$ cat config.mk
export PLATFORM = asap7
export DESIGN_NAME = mem_access_ctrl_flat
export DESIGN_NICKNAME = d
export VERILOG_FILES = /design/src/rtl/mem_access_ctrl_if.sv /design/src/rtl/mem_access_ctrl.sv /design/src/flat_wrapper.sv
export SDC_FILE = /design/constraint.sdc
export NUM_CORES = 1
export LEC_CHECK = 0
export ABC_CLOCK_PERIOD_IN_PS = 870
export BUFFER_PORTS_ARGS = -buffer_cell BUFx2_ASAP7_75t_R
export CORE_UTILIZATION = 45
export CORNER = TC
export DETAILED_ROUTE_END_ITERATION = 16
export GPL_TIMING_DRIVEN = 0
export PLACE_DENSITY_LB_ADDON = 0.3
export SETUP_SLACK_MARGIN = 15.0
export SYNTH_ARGS = -nofsm -noshare
export SYNTH_HDL_FRONTEND = slang
export SYNTH_SLANG_ARGS = --single-unit
$ cat constraint.sdc
# times in ps, capacitances in fF
create_clock -name clk -period 870 [get_ports clk]
set_input_delay 0 -clock clk [delete_from_list [all_inputs] [get_ports clk]]
set_output_delay 0 -clock clk [all_outputs]
set_load 1 [all_outputs]
$ cat src/rtl/mem_access_ctrl_if.sv
// Bus bundle between the datapath, mem_access_ctrl and the ram512x8 byte-lane RAM.
//
// Handshake semantics:
//   datapath side - req is a request strobe seen only while the controller is idle
//                   (busy=0 and done=0). The fields are captured on that same edge.
//                   done is a one-cycle pulse that closes the transaction, and fault
//                   is valid in that cycle.
//   RAM side      - a four-phase handshake. ram_en rises with stable
//                   rw/adr/data/size/place. The RAM raises ram_finished, then
//                   ram_en drops. The controller waits for ram_finished to fall
//                   before it can start another access.
// The master modport is the controller's view. The slave modport is the
// environment's view (datapath plus RAM).
interface mem_access_ctrl_if #(
   parameter int ADDR_W = 9
);
   logic              req;
   logic              wr;
   logic [1:0]        size;
   logic              sign_ext;
   logic [ADDR_W-1:0] addr;
   logic [31:0]       wdata;
   logic [31:0]       rdata;
   logic              done;
   logic [1:0]        fault;
   logic              busy;
   logic              ram_en;
   logic              ram_rw;
   logic [ADDR_W-1:0] ram_adr;
   logic [31:0]       ram_data;
   logic [1:0]        ram_size;
   logic [1:0]        ram_place;
   logic [31:0]       ram_out;
   logic              ram_finished;

   modport master (
      input  req, wr, size, sign_ext, addr, wdata, ram_out, ram_finished,
      output rdata, done, fault, busy,
      output ram_en, ram_rw, ram_adr, ram_data, ram_size, ram_place
   );

   modport slave (
      output req, wr, size, sign_ext, addr, wdata, ram_out, ram_finished,
      input  rdata, done, fault, busy,
      input  ram_en, ram_rw, ram_adr, ram_data, ram_size, ram_place
   );
endinterface

$ cat src/rtl/mem_access_ctrl.sv
// Initiator-side load/store controller for the ram512x8 byte-lane RAM.
// It checks alignment, runs the RAM en/finished handshake with a timeout,
// extends load data, and reports done/fault to the control unit.
// The request is captured in IDLE. On the following edge the controller decides
// between a misaligned fault and a RAM access, so ram_en rises one edge after req
// is sampled.
module mem_access_ctrl #(
   parameter int ADDR_W  = 9,
   parameter int TIMEOUT = 64
) (
   input  logic                clk,
   input  logic                reset,
   mem_access_ctrl_if.master   bus,
   output logic [1:0]          dbg_state
);
   typedef enum logic [1:0] {IDLE, ACCESS, RELEASE, DONE} state_t;

   localparam int CW = $clog2(TIMEOUT) + 1;
   localparam logic [CW-1:0] LAST = CW'(TIMEOUT - 1);

   state_t            state, state_nxt;
   logic              req_q;
   logic              l_wr;
   logic [1:0]        l_size;
   logic              l_sign;
   logic [ADDR_W-1:0] l_addr;
   logic [31:0]       l_wdata;
   logic [CW-1:0]     cnt;
   logic [1:0]        pend_fault;
   logic [1:0]        fault_q;
   logic [31:0]       rdata_q;
   logic              ram_en_q;
   logic              ram_rw_q;
   logic [ADDR_W-1:0] ram_adr_q;
   logic [31:0]       ram_data_q;
   logic [1:0]        ram_size_q;
   logic [1:0]        ram_place_q;
   logic              misaligned;
   logic [1:0]        place;
   logic [31:0]       ext_data;

   // Alignment check and byte-lane select, both taken from the latched request
   always_comb begin
      misaligned = 1'b0;
      place      = 2'b00;
      case (l_size)
         2'b00: place = l_addr[1:0];
         2'b01: begin
            place      = {l_addr[1], 1'b0};
            misaligned = l_addr[0];
         end
         2'b10: misaligned = (l_addr[1:0] != 2'b00);
         default: misaligned = 1'b1;
      endcase
   end

   // Zero or sign extension of the right-justified RAM read data
   always_comb begin
      ext_data = bus.ram_out;
      case (ram_size_q)
         2'b00: ext_data = {{24{l_sign & bus.ram_out[7]}}, bus.ram_out[7:0]};
         2'b01: ext_data = {{16{l_sign & bus.ram_out[15]}}, bus.ram_out[15:0]};
         default: ext_data = bus.ram_out;
      endcase
   end

   // Next-state logic for the access FSM
   always_comb begin
      state_nxt = state;
      case (state)
         IDLE:    if (req_q) state_nxt = misaligned ? DONE : ACCESS;
         ACCESS:  if (bus.ram_finished || cnt == LAST) state_nxt = RELEASE;
         RELEASE: if (!bus.ram_finished) state_nxt = DONE;
         DONE:    state_nxt = IDLE;
         default: state_nxt = IDLE;
      endcase
   end

   // State register, request latch, RAM drive registers, timeout counter and result registers
   always_ff @(posedge clk or posedge reset) begin
      if (reset) begin
         state       <= IDLE;
         req_q       <= 1'b0;
         l_wr        <= 1'b0;
         l_size      <= 2'b00;
         l_sign      <= 1'b0;
         l_addr      <= '0;
         l_wdata     <= '0;
         cnt         <= '0;
         pend_fault  <= 2'b00;
         fault_q     <= 2'b00;
         rdata_q     <= '0;
         ram_en_q    <= 1'b0;
         ram_rw_q    <= 1'b0;
         ram_adr_q   <= '0;
         ram_data_q  <= '0;
         ram_size_q  <= 2'b00;
         ram_place_q <= 2'b00;
      end else begin
         state <= state_nxt;
         case (state)
            IDLE: begin
               if (req_q) begin
                  req_q <= 1'b0;
                  if (misaligned) begin
                     fault_q <= 2'b01;
                  end else begin
                     ram_en_q    <= 1'b1;
                     ram_rw_q    <= ~l_wr;
                     ram_adr_q   <= l_addr;
                     ram_data_q  <= l_wdata;
                     ram_size_q  <= l_size;
                     ram_place_q <= place;
                     cnt         <= '0;
                  end
               end else if (bus.req) begin
                  req_q   <= 1'b1;
                  l_wr    <= bus.wr;
                  l_size  <= bus.size;
                  l_sign  <= bus.sign_ext;
                  l_addr  <= bus.addr;
                  l_wdata <= bus.wdata;
               end
            end
            ACCESS: begin
               cnt <= cnt + CW'(1);
               // A finish on the last allowed cycle still counts as a success
               if (bus.ram_finished) begin
                  if (ram_rw_q) rdata_q <= ext_data;
                  pend_fault <= 2'b00;
                  ram_en_q   <= 1'b0;
               end else if (cnt == LAST) begin
                  pend_fault <= 2'b10;
                  ram_en_q   <= 1'b0;
               end
            end
            RELEASE: if (!bus.ram_finished) fault_q <= pend_fault;
            default: ;
         endcase
      end
   end

   assign bus.rdata     = rdata_q;
   assign bus.fault     = fault_q;
   assign bus.done      = (state == DONE);
   assign bus.busy      = (state == ACCESS) || (state == RELEASE);
   assign bus.ram_en    = ram_en_q;
   assign bus.ram_rw    = ram_rw_q;
   assign bus.ram_adr   = ram_adr_q;
   assign bus.ram_data  = ram_data_q;
   assign bus.ram_size  = ram_size_q;
   assign bus.ram_place = ram_place_q;
   assign dbg_state     = state;
endmodule

$ cat src/flat_wrapper.sv
// flat-port wrapper written by rule: the top's interface ports become plain ports
module mem_access_ctrl_flat 
#(
   parameter int ADDR_W  = 9,
   parameter int TIMEOUT = 64
)
  (clk, reset, dbg_state, bus_req, bus_wr, bus_size, bus_sign_ext, bus_addr, bus_wdata, bus_ram_out, bus_ram_finished, bus_rdata, bus_done, bus_fault, bus_busy, bus_ram_en, bus_ram_rw, bus_ram_adr, bus_ram_data, bus_ram_size, bus_ram_place);
  mem_access_ctrl_if #(.ADDR_W(ADDR_W)) bus_i ();
  input  logic clk;
  input  logic reset;
  output logic [1:0] dbg_state;
  input wire logic [$bits(bus_i.req)-1:0] bus_req;
  input wire logic [$bits(bus_i.wr)-1:0] bus_wr;
  input wire logic [$bits(bus_i.size)-1:0] bus_size;
  input wire logic [$bits(bus_i.sign_ext)-1:0] bus_sign_ext;
  input wire logic [$bits(bus_i.addr)-1:0] bus_addr;
  input wire logic [$bits(bus_i.wdata)-1:0] bus_wdata;
  input wire logic [$bits(bus_i.ram_out)-1:0] bus_ram_out;
  input wire logic [$bits(bus_i.ram_finished)-1:0] bus_ram_finished;
  output wire logic [$bits(bus_i.rdata)-1:0] bus_rdata;
  output wire logic [$bits(bus_i.done)-1:0] bus_done;
  output wire logic [$bits(bus_i.fault)-1:0] bus_fault;
  output wire logic [$bits(bus_i.busy)-1:0] bus_busy;
  output wire logic [$bits(bus_i.ram_en)-1:0] bus_ram_en;
  output wire logic [$bits(bus_i.ram_rw)-1:0] bus_ram_rw;
  output wire logic [$bits(bus_i.ram_adr)-1:0] bus_ram_adr;
  output wire logic [$bits(bus_i.ram_data)-1:0] bus_ram_data;
  output wire logic [$bits(bus_i.ram_size)-1:0] bus_ram_size;
  output wire logic [$bits(bus_i.ram_place)-1:0] bus_ram_place;
  assign bus_i.req = bus_req;
  assign bus_i.wr = bus_wr;
  assign bus_i.size = bus_size;
  assign bus_i.sign_ext = bus_sign_ext;
  assign bus_i.addr = bus_addr;
  assign bus_i.wdata = bus_wdata;
  assign bus_i.ram_out = bus_ram_out;
  assign bus_i.ram_finished = bus_ram_finished;
  assign bus_rdata = bus_i.rdata;
  assign bus_done = bus_i.done;
  assign bus_fault = bus_i.fault;
  assign bus_busy = bus_i.busy;
  assign bus_ram_en = bus_i.ram_en;
  assign bus_ram_rw = bus_i.ram_rw;
  assign bus_ram_adr = bus_i.ram_adr;
  assign bus_ram_data = bus_i.ram_data;
  assign bus_ram_size = bus_i.ram_size;
  assign bus_ram_place = bus_i.ram_place;
  mem_access_ctrl #(.ADDR_W(ADDR_W), .TIMEOUT(TIMEOUT)) u_core (.clk(clk), .reset(reset), .bus(bus_i), .dbg_state(dbg_state));
endmodule
==> qor.log, run 1 <==
INFO  power          p_leak=0.106uW
INFO  power          power.ir.vdd_worst=0.00202V
INFO  yosys          netlist.area_leader.share=55.7%
INFO  global_routing global_route.overflow_total=0
INFO  layout         final_cell_mix=471 x BUFx2_ASAP7_75t_R, 137 x DFFASRHQNx1_ASAP7_75t_R, 137 x TIEHIx1_ASAP7_75t_R
INFO  clock_network  clock_sink_count=137
INFO  flow_run       max_cap_violations=0
INFO  worst_setup_path cpPeakStageDelay=77ps
INFO  routing        drt_wl_total=2340um
INFO  global_routing grt_pass1_vias=7346
INFO  yosys          synth_instances=599
INFO  yosys          yosys-top-cells-area=DFFASRHQNx1_ASAP7_75t_R 56%, AOI21x1_ASAP7_75t_R 8.8%, NAND2x1_ASAP7_75t_R 6.5%, OA21x2_ASAP7_75t_R 6.3%, AND3x1_ASAP7_75t_R 5.3%
INFO  worst_setup_path critical_path_class=flop to flop
INFO  worst_setup_path critical_path_maximum_fanout=10
INFO  floorplan      fp.dieW=16.4um
INFO  clock_network  clockBufferDepth=2
INFO  worst_setup_path crit_top_cell=BUFx2_ASAP7_75t_R
INFO  yosys          synth.yosys.seq_area_share=55.7%
INFO  power          switching_share=34.5%
INFO  yosys          synth.yosys.warnings=1
INFO  placement      post-dp-hpwl=1470um
INFO  yosys          ys_ff_latch=137
INFO  layout         final_common_cell=BUFx2_ASAP7_75t_R
INFO  clock_network  root_buffer=BUFx4_ASAP7_75t_R
INFO  worst_setup_path cp.required=933ps
INFO  timing         final_max_slew_viol_count=0
INFO  floorplan      fp.dieArea=269squm
INFO  worst_setup_path crit_path_cell_trace=INVx3 -> OR4x1 -> BUFx2 -> AND4x1 -> BUFx2 -> AOI21x1
INFO  clock_network  tritoncts=built
INFO  clock_network  worst_skew_pair.late_latency=85ps
INFO  timing         finalHoldViolCount=0
INFO  clock_network  cts.htree.levels=4
INFO  placement      post-place-ws=606ps
INFO  worst_setup_path cp-start-kind=flop
INFO  timing         fin_setup_tns=0ps
INFO  timing         period_needed=280ps
INFO  routing        antenna_left=0
INFO  worst_setup_path timing.critical_path.to_type=flop
INFO  floorplan      die_y=16.4um
INFO  routing        avgRoutedWirePerCell=1.77um
INFO  layout         area_growth_syn_to_layout=51.4%
INFO  timing         post-route-worst-setup-slack=590ps
INFO  floorplan      core_area=206squm
INFO  timing         setup_viol_count_final=0
INFO  global_routing global_route.usage.total=10.4%
INFO  clock_network  clk_pin_slew=16ps
INFO  power          netSwitchingPower=339uW
INFO  timing         grt_setup_unrepaired=false
INFO  routing        drt_drc_violations_left=0
INFO  floorplan      pin_count=166
INFO  outcome        outcome=completed
INFO  layout         insertedDiodeCount=0
INFO  layout         fraction_of_final_layout_cells_with_drive_strength_greater_than_1=49.5%
INFO  routing        drt_pass1_iterations=4
INFO  global_routing grt_max_degree=43
INFO  timing         max-slew-margin-rel=65.5%
INFO  power          seq_power_share=39.5%
INFO  placement      place.port_buffers=165
INFO  floorplan      core.rowCount=53
INFO  routing        first_iter_violations=144
INFO  routing        vias_per_cell=5.93
INFO  layout         finalNetCount=1289
INFO  floorplan      start_util=45.4%
INFO  layout         layout.core_utilization=68.7%
INFO  yosys          cell_taking_the_most_area_after_synthesis=DFFASRHQNx1_ASAP7_75t_R
INFO  global_routing grt_pass1_wl=3590um
INFO  timing         timing_worst_slew_pin_value=110ps
INFO  timing         fin_skew=5.46ps
INFO  placement      place.gp.congestion=0.538
INFO  timing         fmax=3570MHz
INFO  power          cellInternalPower=645uW
INFO  yosys          synthesis.area=93.3squm
INFO  yosys          synth_cell_type_count=32
INFO  power          power.combinational.fraction=42.4%
INFO  power          pwr_density_cell=6970mW/mm^2
INFO  power          clkPwrFrac=18.1%
INFO  worst_setup_path cp_slowest_cell=DFFASRHQNx1_ASAP7_75t_R
INFO  clock_network  cts_made_buffers=17
INFO  routing        detailroute.via_count=7873
INFO  timing         final_min_period_over_clock_period=32.2%
INFO  min_path       hold_path.class=input pin to flop
INFO  yosys          avgSynthCellArea=0.156squm
INFO  worst_setup_path critPathArrivalTime=343ps
==> area by class of cell <==
class	instances	area, sq um
fillers	977	64.3
flip-flops and latches	137	51.9
repair buffers	454	34.0
multi-input cells	326	32.9
tie cells	137	5.99
inverters	96	4.34
clock buffers	23	4.14
plain buffers	39	4.13
well taps	106	3.09
clock inverters	9	0.787
==> power groups by stage <==
stage | logic (uW) | registers (uW) | clock network [uW]
final | 417 | 389 | 178
after global routing | 439 | 394 | 186
after CTS | 405 | 388 | 179
after detailed placement | 352 | 392 | 0
after global placement | 346 | 393 | 0
after floorplan | 252 | 384 | 0
==> layer usage <==
metal	GRT usage (%)	vias to the layer above	wire length (um)
M1	-	3035	-
M2	23.8	4226	820
M3	21.1	533	1180
M4	3.74	79	275
M5	2.59	0	66
M6	0	0	0
M7	0	-	0
==> flip-flops by register name, summed over array words and instances, names as in the netlist <==
signal and cells:
u_core.cnt 7, u_core.req_q 1, u_core.pend_fault 1, u_core.dbg_state 2, u_core.l_wdata 32, u_core.bus.ram_en 1, u_core.l_sign 1, u_core.bus.ram_data 32
u_core.l_addr 9, u_core.bus.fault 2, u_core.bus.rdata 32, u_core.bus.ram_rw 1, u_core.bus.ram_adr 9, u_core.l_wr 1, u_core.bus.ram_place 2, u_core.l_size 2
u_core.bus.ram_size 2
==> Yosys cell counts, drive strengths merged <==
library cell  count
AND2              3
OA21             58
NAND3             1
AOI22             1
OAI22             1
AO221             3
AO21              8
OR5               1
DFFASRHQN       137
BUF              39
NOR2              3
OAI21             9
OR2               7
NAND2            69
TIEHI             1
AND4             18
AND3             58
OA31              2
OA211             2
OR3               6
INV              96
OR4               6
AOI21            70
==> timing repair <==
item,4_1_cts,5_1_grt
resized for setup,0,0
hold endpoints to repair,181,56
setup buffers,0,0
hold buffers,209,77
==> worst max-delay path, delay by kind of cell, from the launching register on <==
kind / cells / cell delay, ps
compound gates: 1 / 12
flops: 1 / 77
simple gates: 2 / 79
buf+inv: 3 / 89
==> metrics by stage <==
stage / total power (uW) / hold slack [ps] / instance area (sq um) / std cells
after global placement: 739 / 20.7 / 114 / 1006
after global routing: 1020 / 1.41 / 141 / 1327
after detailed placement: 743 / 17.8 / 115 / 1009
after CTS: 972 / -37.4 / 136 / 1250
final: 984 / 5.13 / 141 / 1327
after floorplan: 636 / -3.36 / 99.2 / 735
==> kinds of logic (layout without fill, tap and decap cells) <==
logic type,Yosys count,after routing,synth area share [%]
simple gates,172,172,16.8
other cells,1,137,0.0469
flops,137,137,55.7
compound gates,154,154,18.5
buf+inv,135,621,9.04
==> final timing paths <==
| kind | from | endpoint | slack, ps | cells after the start |
|---|---|---|---|---|
| max | u_core.bus.ram_size[0] | u_core.bus.rdata[25] | 590 | 6 |
| min | bus_wdata[15] | u_core.l_wdata[15] | 5 | 6 |
| max reg2reg | u_core.bus.ram_size[0] | u_core.bus.rdata[25] | 590 | 6 |
| min reg2reg | u_core.bus.ram_data[31] | u_core.bus.ram_data[31] | 58 | 1 |
| max in group asynchronous | reset | u_core.l_wdata[2] | 782 | 8 |
| min in group asynchronous | reset | u_core.l_wdata[24] | 6 | 7 |
(Power assumes the default switching activity.)
==> run 2, diff against run 1 <==
--- a/config.mk
+++ b/config.mk
@@ -5,7 +5,7 @@
 export SDC_FILE = /design/constraint.sdc
 export NUM_CORES = 1
 export LEC_CHECK = 0
-export ABC_CLOCK_PERIOD_IN_PS = 870
+export ABC_CLOCK_PERIOD_IN_PS = 270
 export BUFFER_PORTS_ARGS = -buffer_cell BUFx2_ASAP7_75t_R
 export CORE_UTILIZATION = 45
 export CORNER = TC
==> constraint.sdc (replaced) <==
# times in ps, capacitances in fF
create_clock -name clk -period 270 [get_ports clk]
set_input_delay 0 -clock clk [delete_from_list [all_inputs] [get_ports clk]]
set_output_delay 0 -clock clk [all_outputs]
set_load 1 [all_outputs]
==> run 2 against run 1 <==
Net effect: register-to-register slack got worse by 570 ps; die area unchanged; clock skew decreased by 0.68 ps; largest cell class unchanged.
==> qor.log, run 2 (synthesis results as in run 1) <==
INFO  routing        antenna_left=0 [unchanged]
INFO  clock_network  worst_skew_pair.late_latency=83ps [about the same]
INFO  routing        avgRoutedWirePerCell=1.76um [-0.17%]
INFO  floorplan      core.rowCount=53 [unchanged]
INFO  routing        drt_drc_violations_left=0 [unchanged]
INFO  clock_network  clock_sink_count=137 [unchanged]
INFO  timing         fin_setup_tns=0ps [unchanged]
INFO  clock_network  cts_made_buffers=17 [unchanged]
INFO  power          pwr_density_cell=21800mW/mm^2 [+210%]
INFO  global_routing grt_pass1_wl=3590um [+0.25%]
INFO  layout         fraction_of_final_layout_cells_with_drive_strength_greater_than_1=50.2% [+0.69 points]
INFO  routing        detailroute.wirelength.m3=1180um [+0.17%]
INFO  floorplan      pin_count=166 [unchanged]
INFO  clock_network  clockBufferDepth=2 [unchanged]
INFO  floorplan      die_y=16.4um [unchanged]
INFO  routing        first_iter_violations=106 [-26%]
INFO  worst_setup_path critical_path_maximum_fanout=10 [unchanged]
INFO  flow_run       max_cap_violations=0 [unchanged]
INFO  placement      place.port_buffers=165 [unchanged]
INFO  floorplan      start_util=45.4% [unchanged]
INFO  placement      post-dp-hpwl=1460um [-0.53%]
INFO  timing         final_min_period_over_clock_period=93.4% [+61 points]
INFO  placement      detailed_place.area=115squm [-0.18%]
INFO  layout         insertedDiodeCount=0 [unchanged]
INFO  clock_network  cts.htree.levels=4 [unchanged]
INFO  floorplan      core_area=206squm [unchanged]
INFO  routing        highest-signal-layer=M5
INFO  timing         finalHoldViolCount=0 [unchanged]
INFO  timing         timing_worst_slew_pin_value=170ps [+59.2 ps]
INFO  worst_setup_path timing.critical_path.to_type=flop
INFO  clock_network  tritoncts=built
INFO  power          p_leak=0.109uW [+2.7%]
INFO  min_path       hold_path.class=input pin to flop
INFO  floorplan      fp.dieW=16.4um [unchanged]
INFO  timing         final_max_slew_viol_count=0 [unchanged]
INFO  global_routing global_route.usage.total=10.4% [-0.015 points]
INFO  timing         setup_viol_count_final=0 [unchanged]
INFO  routing        drt_wl_total=2360um [+0.81%]
INFO  worst_setup_path timing.reg2reg.setup_slack=18ps [-572 ps]
INFO  routing        m4RoutedLength=276um [+0.36%]
INFO  floorplan      fp.dieArea=269squm [unchanged]
INFO  layout         final_cell_mix=467 x BUFx2_ASAP7_75t_R, 137 x DFFASRHQNx1_ASAP7_75t_R, 137 x TIEHIx1_ASAP7_75t_R
INFO  layout         finalNetCount=1303 [+1.1%]
INFO  timing         fin_skew=4.78ps [-0.679 ps]
INFO  worst_setup_path cp.required=333ps [-600 ps]
INFO  timing         fmax=3960MHz [+11%]
INFO  power          power.ir.vdd_worst=0.00746V [+270%]
INFO  outcome        outcome=completed
INFO  worst_setup_path critical_path_class=flop to flop
INFO  layout         area_growth_syn_to_layout=53.2%
INFO  global_routing grt_max_degree=54 [+26%]
INFO  global_routing global_route.overflow_total=0 [unchanged]
INFO  layout         fillerInstances=993 [+1.6%]
INFO  clock_network  clk_pin_slew=15ps [about the same]
INFO  layout         final_common_cell=BUFx2_ASAP7_75t_R
INFO  routing        detail_route.wirelength.m2=829um [+1.1%]
INFO  worst_setup_path cp-start-kind=flop
INFO  timing         grt_setup_unrepaired=true
INFO  routing        vias_per_cell=6.03 [+1.6%]
INFO  worst_setup_path critPathArrivalTime=315ps [-28 ps]
INFO  clock_network  root_buffer=BUFx4_ASAP7_75t_R
INFO  routing        drt_pass1_iterations=4 [unchanged]
INFO  timing         period_needed=252ps [-27.8 ps]
INFO  timing         max-slew-margin-rel=47.0% [-19 points]
INFO  layout         final_design_area_no_fill=143squm [+1.2%]
INFO  routing        detailroute.via_count=8077 [+2.6%]
INFO  placement      place.gp.congestion=0.534 [-0.67%]
INFO  global_routing grt_pass1_vias=7311 [-0.48%]
-- run 2: cell types whose count changed in the layout (fill, tap and decap cells not counted) --
cell,delta
BUFx24_ASAP7_75t_R,+1
NAND2x1_ASAP7_75t_R,-2
BUFx10_ASAP7_75t_R,+1
INVx5_ASAP7_75t_R,-1
INVx4_ASAP7_75t_R,+2
BUFx6f_ASAP7_75t_R,+1
INVx2_ASAP7_75t_R,-1
NAND2x2_ASAP7_75t_R,+2
BUFx2_ASAP7_75t_R,-4
BUFx8_ASAP7_75t_R,-1
BUFx12f_ASAP7_75t_R,+2
BUFx3_ASAP7_75t_R,+15
BUFx16f_ASAP7_75t_R,-2
-- run 2: layout make-up --
class / count / area (sq um) / area share, %
flip-flops and latches: 137 / 51.9 / 36.3
repair buffers: 468 / 35.1 / 24.5
multi-input cells: 326 / 33.0 / 23.1
tie cells: 137 / 5.99 / 4.19
plain buffers: 39 / 4.58 / 3.20
inverters: 96 / 4.36 / 3.05
clock buffers: 22 / 4.10 / 2.87
well taps: 106 / 3.09 / 2.16
clock inverters: 9 / 0.787 / 0.551
-- run 2: power breakdown --
group          internal [uW]  switching (uW)
Sequential              1030             217
Clock                    324             245
Combinational            682             618
-- run 2: repair_timing --
action | 4_1_cts | 5_1_grt
resized for setup | 1 | 13
endpoints found under the setup margin | 46 | 72
hold buffers | 210 | 75
pin swaps | 4 | 5
gates cloned | 0 | 1
hold endpoints to repair | 166 | 38
setup buffers | 7 | 8
-- run 2: worst paths after layout --
check | from | endpoint | depth (start not counted)
worst max-delay path | u_core.l_size[0] | u_core.bus.ram_data[5] | 6
worst min-delay path | bus_wdata[6] | u_core.l_wdata[6] | 6
worst max register to register | u_core.l_size[0] | u_core.bus.ram_data[5] | 6
worst min register to register | u_core.bus.rdata[15] | u_core.bus.rdata[15] | 1
max in group asynchronous | reset | u_core.l_wdata[2] | 8
min in group asynchronous | reset | u_core.l_wdata[23] | 7
-- run 2: worst max-delay path, stage by stage, from the launching register on --
cell	delay [ps]
DFFASRHQNx1_ASAP7_75t_R	71
AND3x4_ASAP7_75t_R	36
OA211x2_ASAP7_75t_R	40
BUFx6f_ASAP7_75t_R	27
BUFx12f_ASAP7_75t_R	21
AND3x1_ASAP7_75t_R	20
AOI21x1_ASAP7_75t_R	13
-- run 2: routing by layer --
layer / vias to the layer above / global-route usage [%]
M1: 3062 / -
M2: 4388 / 23.7
M3: 542 / 21.0
M4: 85 / 3.63
M5: 0 / 2.88
M6: 0 / 0
M7: - / 0
-- run 2: metrics by stage --
step	instances	power (uW)	util [%]	hold slack (ps)	setup WS (ps)
2_1_floorplan	735	2040	-	-3.36	23.8
3_5_place_dp	1008	2390	56.1	21.3	7.47
4_1_cts	1256	3060	66.2	-29.6	7.39
5_1_grt	1340	3220	69.5	1.76	10.3
3_3_place_gp	1006	2380	55.6	20.5	8.15
6_report	1340	3120	69.5	6.50	17.8
==> run 3, diff against run 2 <==
--- a/config.mk
+++ b/config.mk
@@ -12,7 +12,7 @@
 export DETAILED_ROUTE_END_ITERATION = 16
 export GPL_TIMING_DRIVEN = 0
 export PLACE_DENSITY_LB_ADDON = 0.3
-export SETUP_SLACK_MARGIN = 15.0
+export SETUP_SLACK_MARGIN = 50.0
 export SYNTH_ARGS = -nofsm -noshare
 export SYNTH_HDL_FRONTEND = slang
 export SYNTH_SLANG_ARGS = --single-unit
==> run 3 against run 2 <==
Net effect: worst hold slack got worse by 0.54 ps; critical endpoint is now u_core.bus.ram_data[6]; register-to-register slack got worse by 9 ps; critical path type unchanged; clock-buffer cell count unchanged; cell count increased by 3.9%; first-iteration DRC count increased by 18%; final area increased by 9.1%; largest power group unchanged; global-route usage increased by 0.64 points; non-clock buffer count increased by 51; fmax decreased by 3.4%; combinational power increased by 25%; via count increased by 5.2%.
==> qor.log, run 3 (synthesis results as in run 1) <==
INFO  routing        drt_drc_violations_left=0 [unchanged]
INFO  layout         layout.core_utilization=75.8% [+6.3 points]
INFO  layout         fraction_of_final_layout_cells_with_drive_strength_greater_than_1=54.3% [+4.1 points]
INFO  layout         final_cell_mix=451 x BUFx2_ASAP7_75t_R, 137 x DFFASRHQNx1_ASAP7_75t_R, 137 x TIEHIx1_ASAP7_75t_R
INFO  routing        antenna_left=0 [unchanged]
INFO  placement      detailed_place.area=116squm [+0.30%]
INFO  worst_setup_path setup.worst_path.start=u_core.l_addr[0]
INFO  worst_setup_path r2r.worst_path.cells=6 [unchanged]
INFO  worst_setup_path cp-start-kind=flop
INFO  worst_setup_path timing.critical_path.to_type=flop
INFO  flow_run       max_cap_violations=0 [unchanged]
INFO  layout         final_common_cell=BUFx2_ASAP7_75t_R
INFO  worst_setup_path crit_top_cell=BUFx6f_ASAP7_75t_R
INFO  power          pwr_density_cell=22400mW/mm^2 [+2.5%]
INFO  floorplan      start_util=45.4% [unchanged]
INFO  worst_setup_path regToRegEndpoint=u_core.bus.ram_data[6]
INFO  clock_network  clk_pin_slew=16ps [about the same]
INFO  worst_setup_path cpPeakStageDelay=73ps [+2 ps]
INFO  floorplan      pin_count=166 [unchanged]
INFO  routing        drt_pass1_iterations=4 [unchanged]
INFO  floorplan      core_area=206squm [unchanged]
INFO  timing         grt_setup_unrepaired=true
INFO  worst_setup_path crit_buf_inv=2 [unchanged]
INFO  worst_setup_path worstReg2RegStart=u_core.l_addr[0]
INFO  clock_network  root_buffer=BUFx4_ASAP7_75t_R
INFO  clock_network  tritoncts=built
INFO  floorplan      core.rowCount=53 [unchanged]
INFO  power          p_leak=0.136uW [+24%]
INFO  clock_network  worst_skew_pair.late_latency=85ps [about the same]
INFO  power          overall_power_after_layout=3480uW [+12%]
INFO  global_routing global_route.usage.total=11.0% [+0.64 points]
INFO  worst_setup_path timing.reg2reg.setup_slack=9ps [-9 ps]
INFO  timing         max-slew-margin-rel=58.7% [+12 points]
INFO  timing         fmax=3830MHz [-3.4%]
INFO  routing        detailroute.via_count=8501 [+5.2%]
INFO  timing         period_needed=261ps [+8.89 ps]
INFO  worst_setup_path cp_slowest_cell=DFFASRHQNx1_ASAP7_75t_R
INFO  worst_setup_path critical_path_class=flop to flop
INFO  floorplan      fp.dieW=16.4um [unchanged]
INFO  worst_setup_path crit_cells=6 [unchanged]
INFO  layout         finalNetCount=1354 [+3.9%]
INFO  worst_setup_path worst_setup_path_endpoint=u_core.bus.ram_data[6]
INFO  outcome        outcome=completed
INFO  routing        first_iter_violations=125 [+18%]
INFO  global_routing grt_max_degree=61 [+13%]
INFO  clock_network  cts_made_buffers=17 [unchanged]
INFO  timing         fin_skew=6.04ps [+1.26 ps]
INFO  layout         area_growth_syn_to_layout=67.1%
INFO  timing         fin_setup_tns=0ps [unchanged]
INFO  min_path       hold_path.class=input pin to flop
INFO  clock_network  clockBufferDepth=2 [unchanged]
INFO  global_routing grt_pass1_wl=3800um [+5.8%]
INFO  routing        vias_per_cell=6.11 [+1.3%]
INFO  worst_setup_path critical_path_maximum_fanout=7 [-3]
INFO  clock_network  clock_sink_count=137 [unchanged]
INFO  global_routing grt_pass1_vias=7766 [+6.2%]
INFO  floorplan      die_y=16.4um [unchanged]
INFO  floorplan      fp.dieArea=269squm [unchanged]
INFO  timing         setup_viol_count_final=0 [unchanged]
INFO  routing        avgRoutedWirePerCell=1.90um [+7.8%]
INFO  worst_setup_path crit_path_cell_trace=AND3x4 -> OA211x2 -> BUFx6f -> BUFx6f -> AND3x1 -> AOI21x1
INFO  layout         final_design_area_no_fill=156squm [+9.1%]
INFO  routing        drt_wl_total=2650um [+12%]
INFO  power          power.ir.vdd_worst=0.00743V [-0.43%]
INFO  worst_setup_path critPathArrivalTime=324ps [+10 ps]
INFO  worst_setup_path crit_family=flip-flops
INFO  min_path       hold_path_startpoint=bus_wdata[22]
INFO  placement      post-dp-hpwl=1460um [-0.66%]
INFO  placement      place.port_buffers=165 [unchanged]
INFO  global_routing global_route.overflow_total=0 [unchanged]
INFO  worst_setup_path cp.required=333ps [about the same]
INFO  clock_network  cts.htree.levels=4 [unchanged]
INFO  placement      place.gp.congestion=0.540 [+1.0%]
INFO  timing         final_min_period_over_clock_period=96.7% [+3.3 points]
INFO  layout         insertedDiodeCount=0 [unchanged]
INFO  timing         finalHoldViolCount=0 [unchanged]
INFO  timing         timing_worst_slew_pin_value=132ps [-37.4 ps]
INFO  timing         final_max_slew_viol_count=0 [unchanged]
==> run 3: changes by cell type in the layout (fill, tap and decap cells not counted), sizes merged <==
cell,previous run,this run
CKINVDC,0,2
INV,105,104
BUF,529,580
==> run 3: through the flow <==
stage               hold WS [ps]  instances  setup slack (ps)
finish                      5.97       1392              8.87
global route                1.17       1392              5.76
CTS                        -29.0       1303              14.4
detailed placement          19.7       1008              6.11
global placement            20.8       1006              6.20
floorplan                  -3.36        735              27.1
==> run 3: timing repair <==
| item | CTS | global route |
|---|---|---|
| endpoints found under the hold margin | 219 | 45 |
| setup endpoints to repair | 137 | 136 |
| cloned | 10 | 10 |
| hold buffers | 219 | 66 |
| pin swaps | 9 | 16 |
| resized for setup | 79 | 84 |
| setup buffers | 34 | 13 |
==> run 3: how the worst min path moves through the flow <==
stage               slack (ps)  depth (start not counted)                    to
finish                       6                          6    u_core.l_wdata[22]
global route                 1                          6   u_core.bus.rdata[0]
CTS                        -29                          4     u_core.l_wdata[0]
detailed placement          20                          2  u_core.bus.rdata[13]
global placement            21                          2  u_core.pend_fault[1]
floorplan                   -3                          1  u_core.pend_fault[1]
==> run 3: where the power goes <==
| part | total [uW] | leakage, uW | switching [uW] | internal (uW) |
|---|---|---|---|---|
| Combinational | 1620 | 0.103 | 706 | 914 |
| Sequential | 1260 | 0.0254 | 233 | 1030 |
| Clock | 603 | 0.00740 | 264 | 338 |
| Total | 3480 | 0.136 | 1200 | 2280 |
==> run 3: worst register-to-register path, stage by stage (launching register included) <==
cell	delay (ps)
DFFASRHQNx1_ASAP7_75t_R	73
AND3x4_ASAP7_75t_R	35
OA211x2_ASAP7_75t_R	41
BUFx6f_ASAP7_75t_R	31
BUFx6f_ASAP7_75t_R	26
AND3x1_ASAP7_75t_R	21
AOI21x1_ASAP7_75t_R	13
==> run 3: routing by layer <==
metal	up-vias	wire [um]	GRT usage, %
M7	-	0	0
M5	0	86	3.32
M2	4600	834	24.0
M6	0	0	0
M3	638	1430	23.5
M1	3165	-	-
M4	98	292	3.25
==> run 3: cell type report <==
cell class | count | area (sq um)
Buffer | 39 | 7.28
Clock inverter | 10 | 1.40
Tie cell | 137 | 5.99
Clock buffer | 22 | 4.20
Multi-Input combinational cell | 326 | 34.5
Timing Repair Buffer | 519 | 43.0
Sequential cell | 137 | 51.9
Fill cell | 855 | 49.7
Inverter | 96 | 4.42
Tap cell | 106 | 3.09
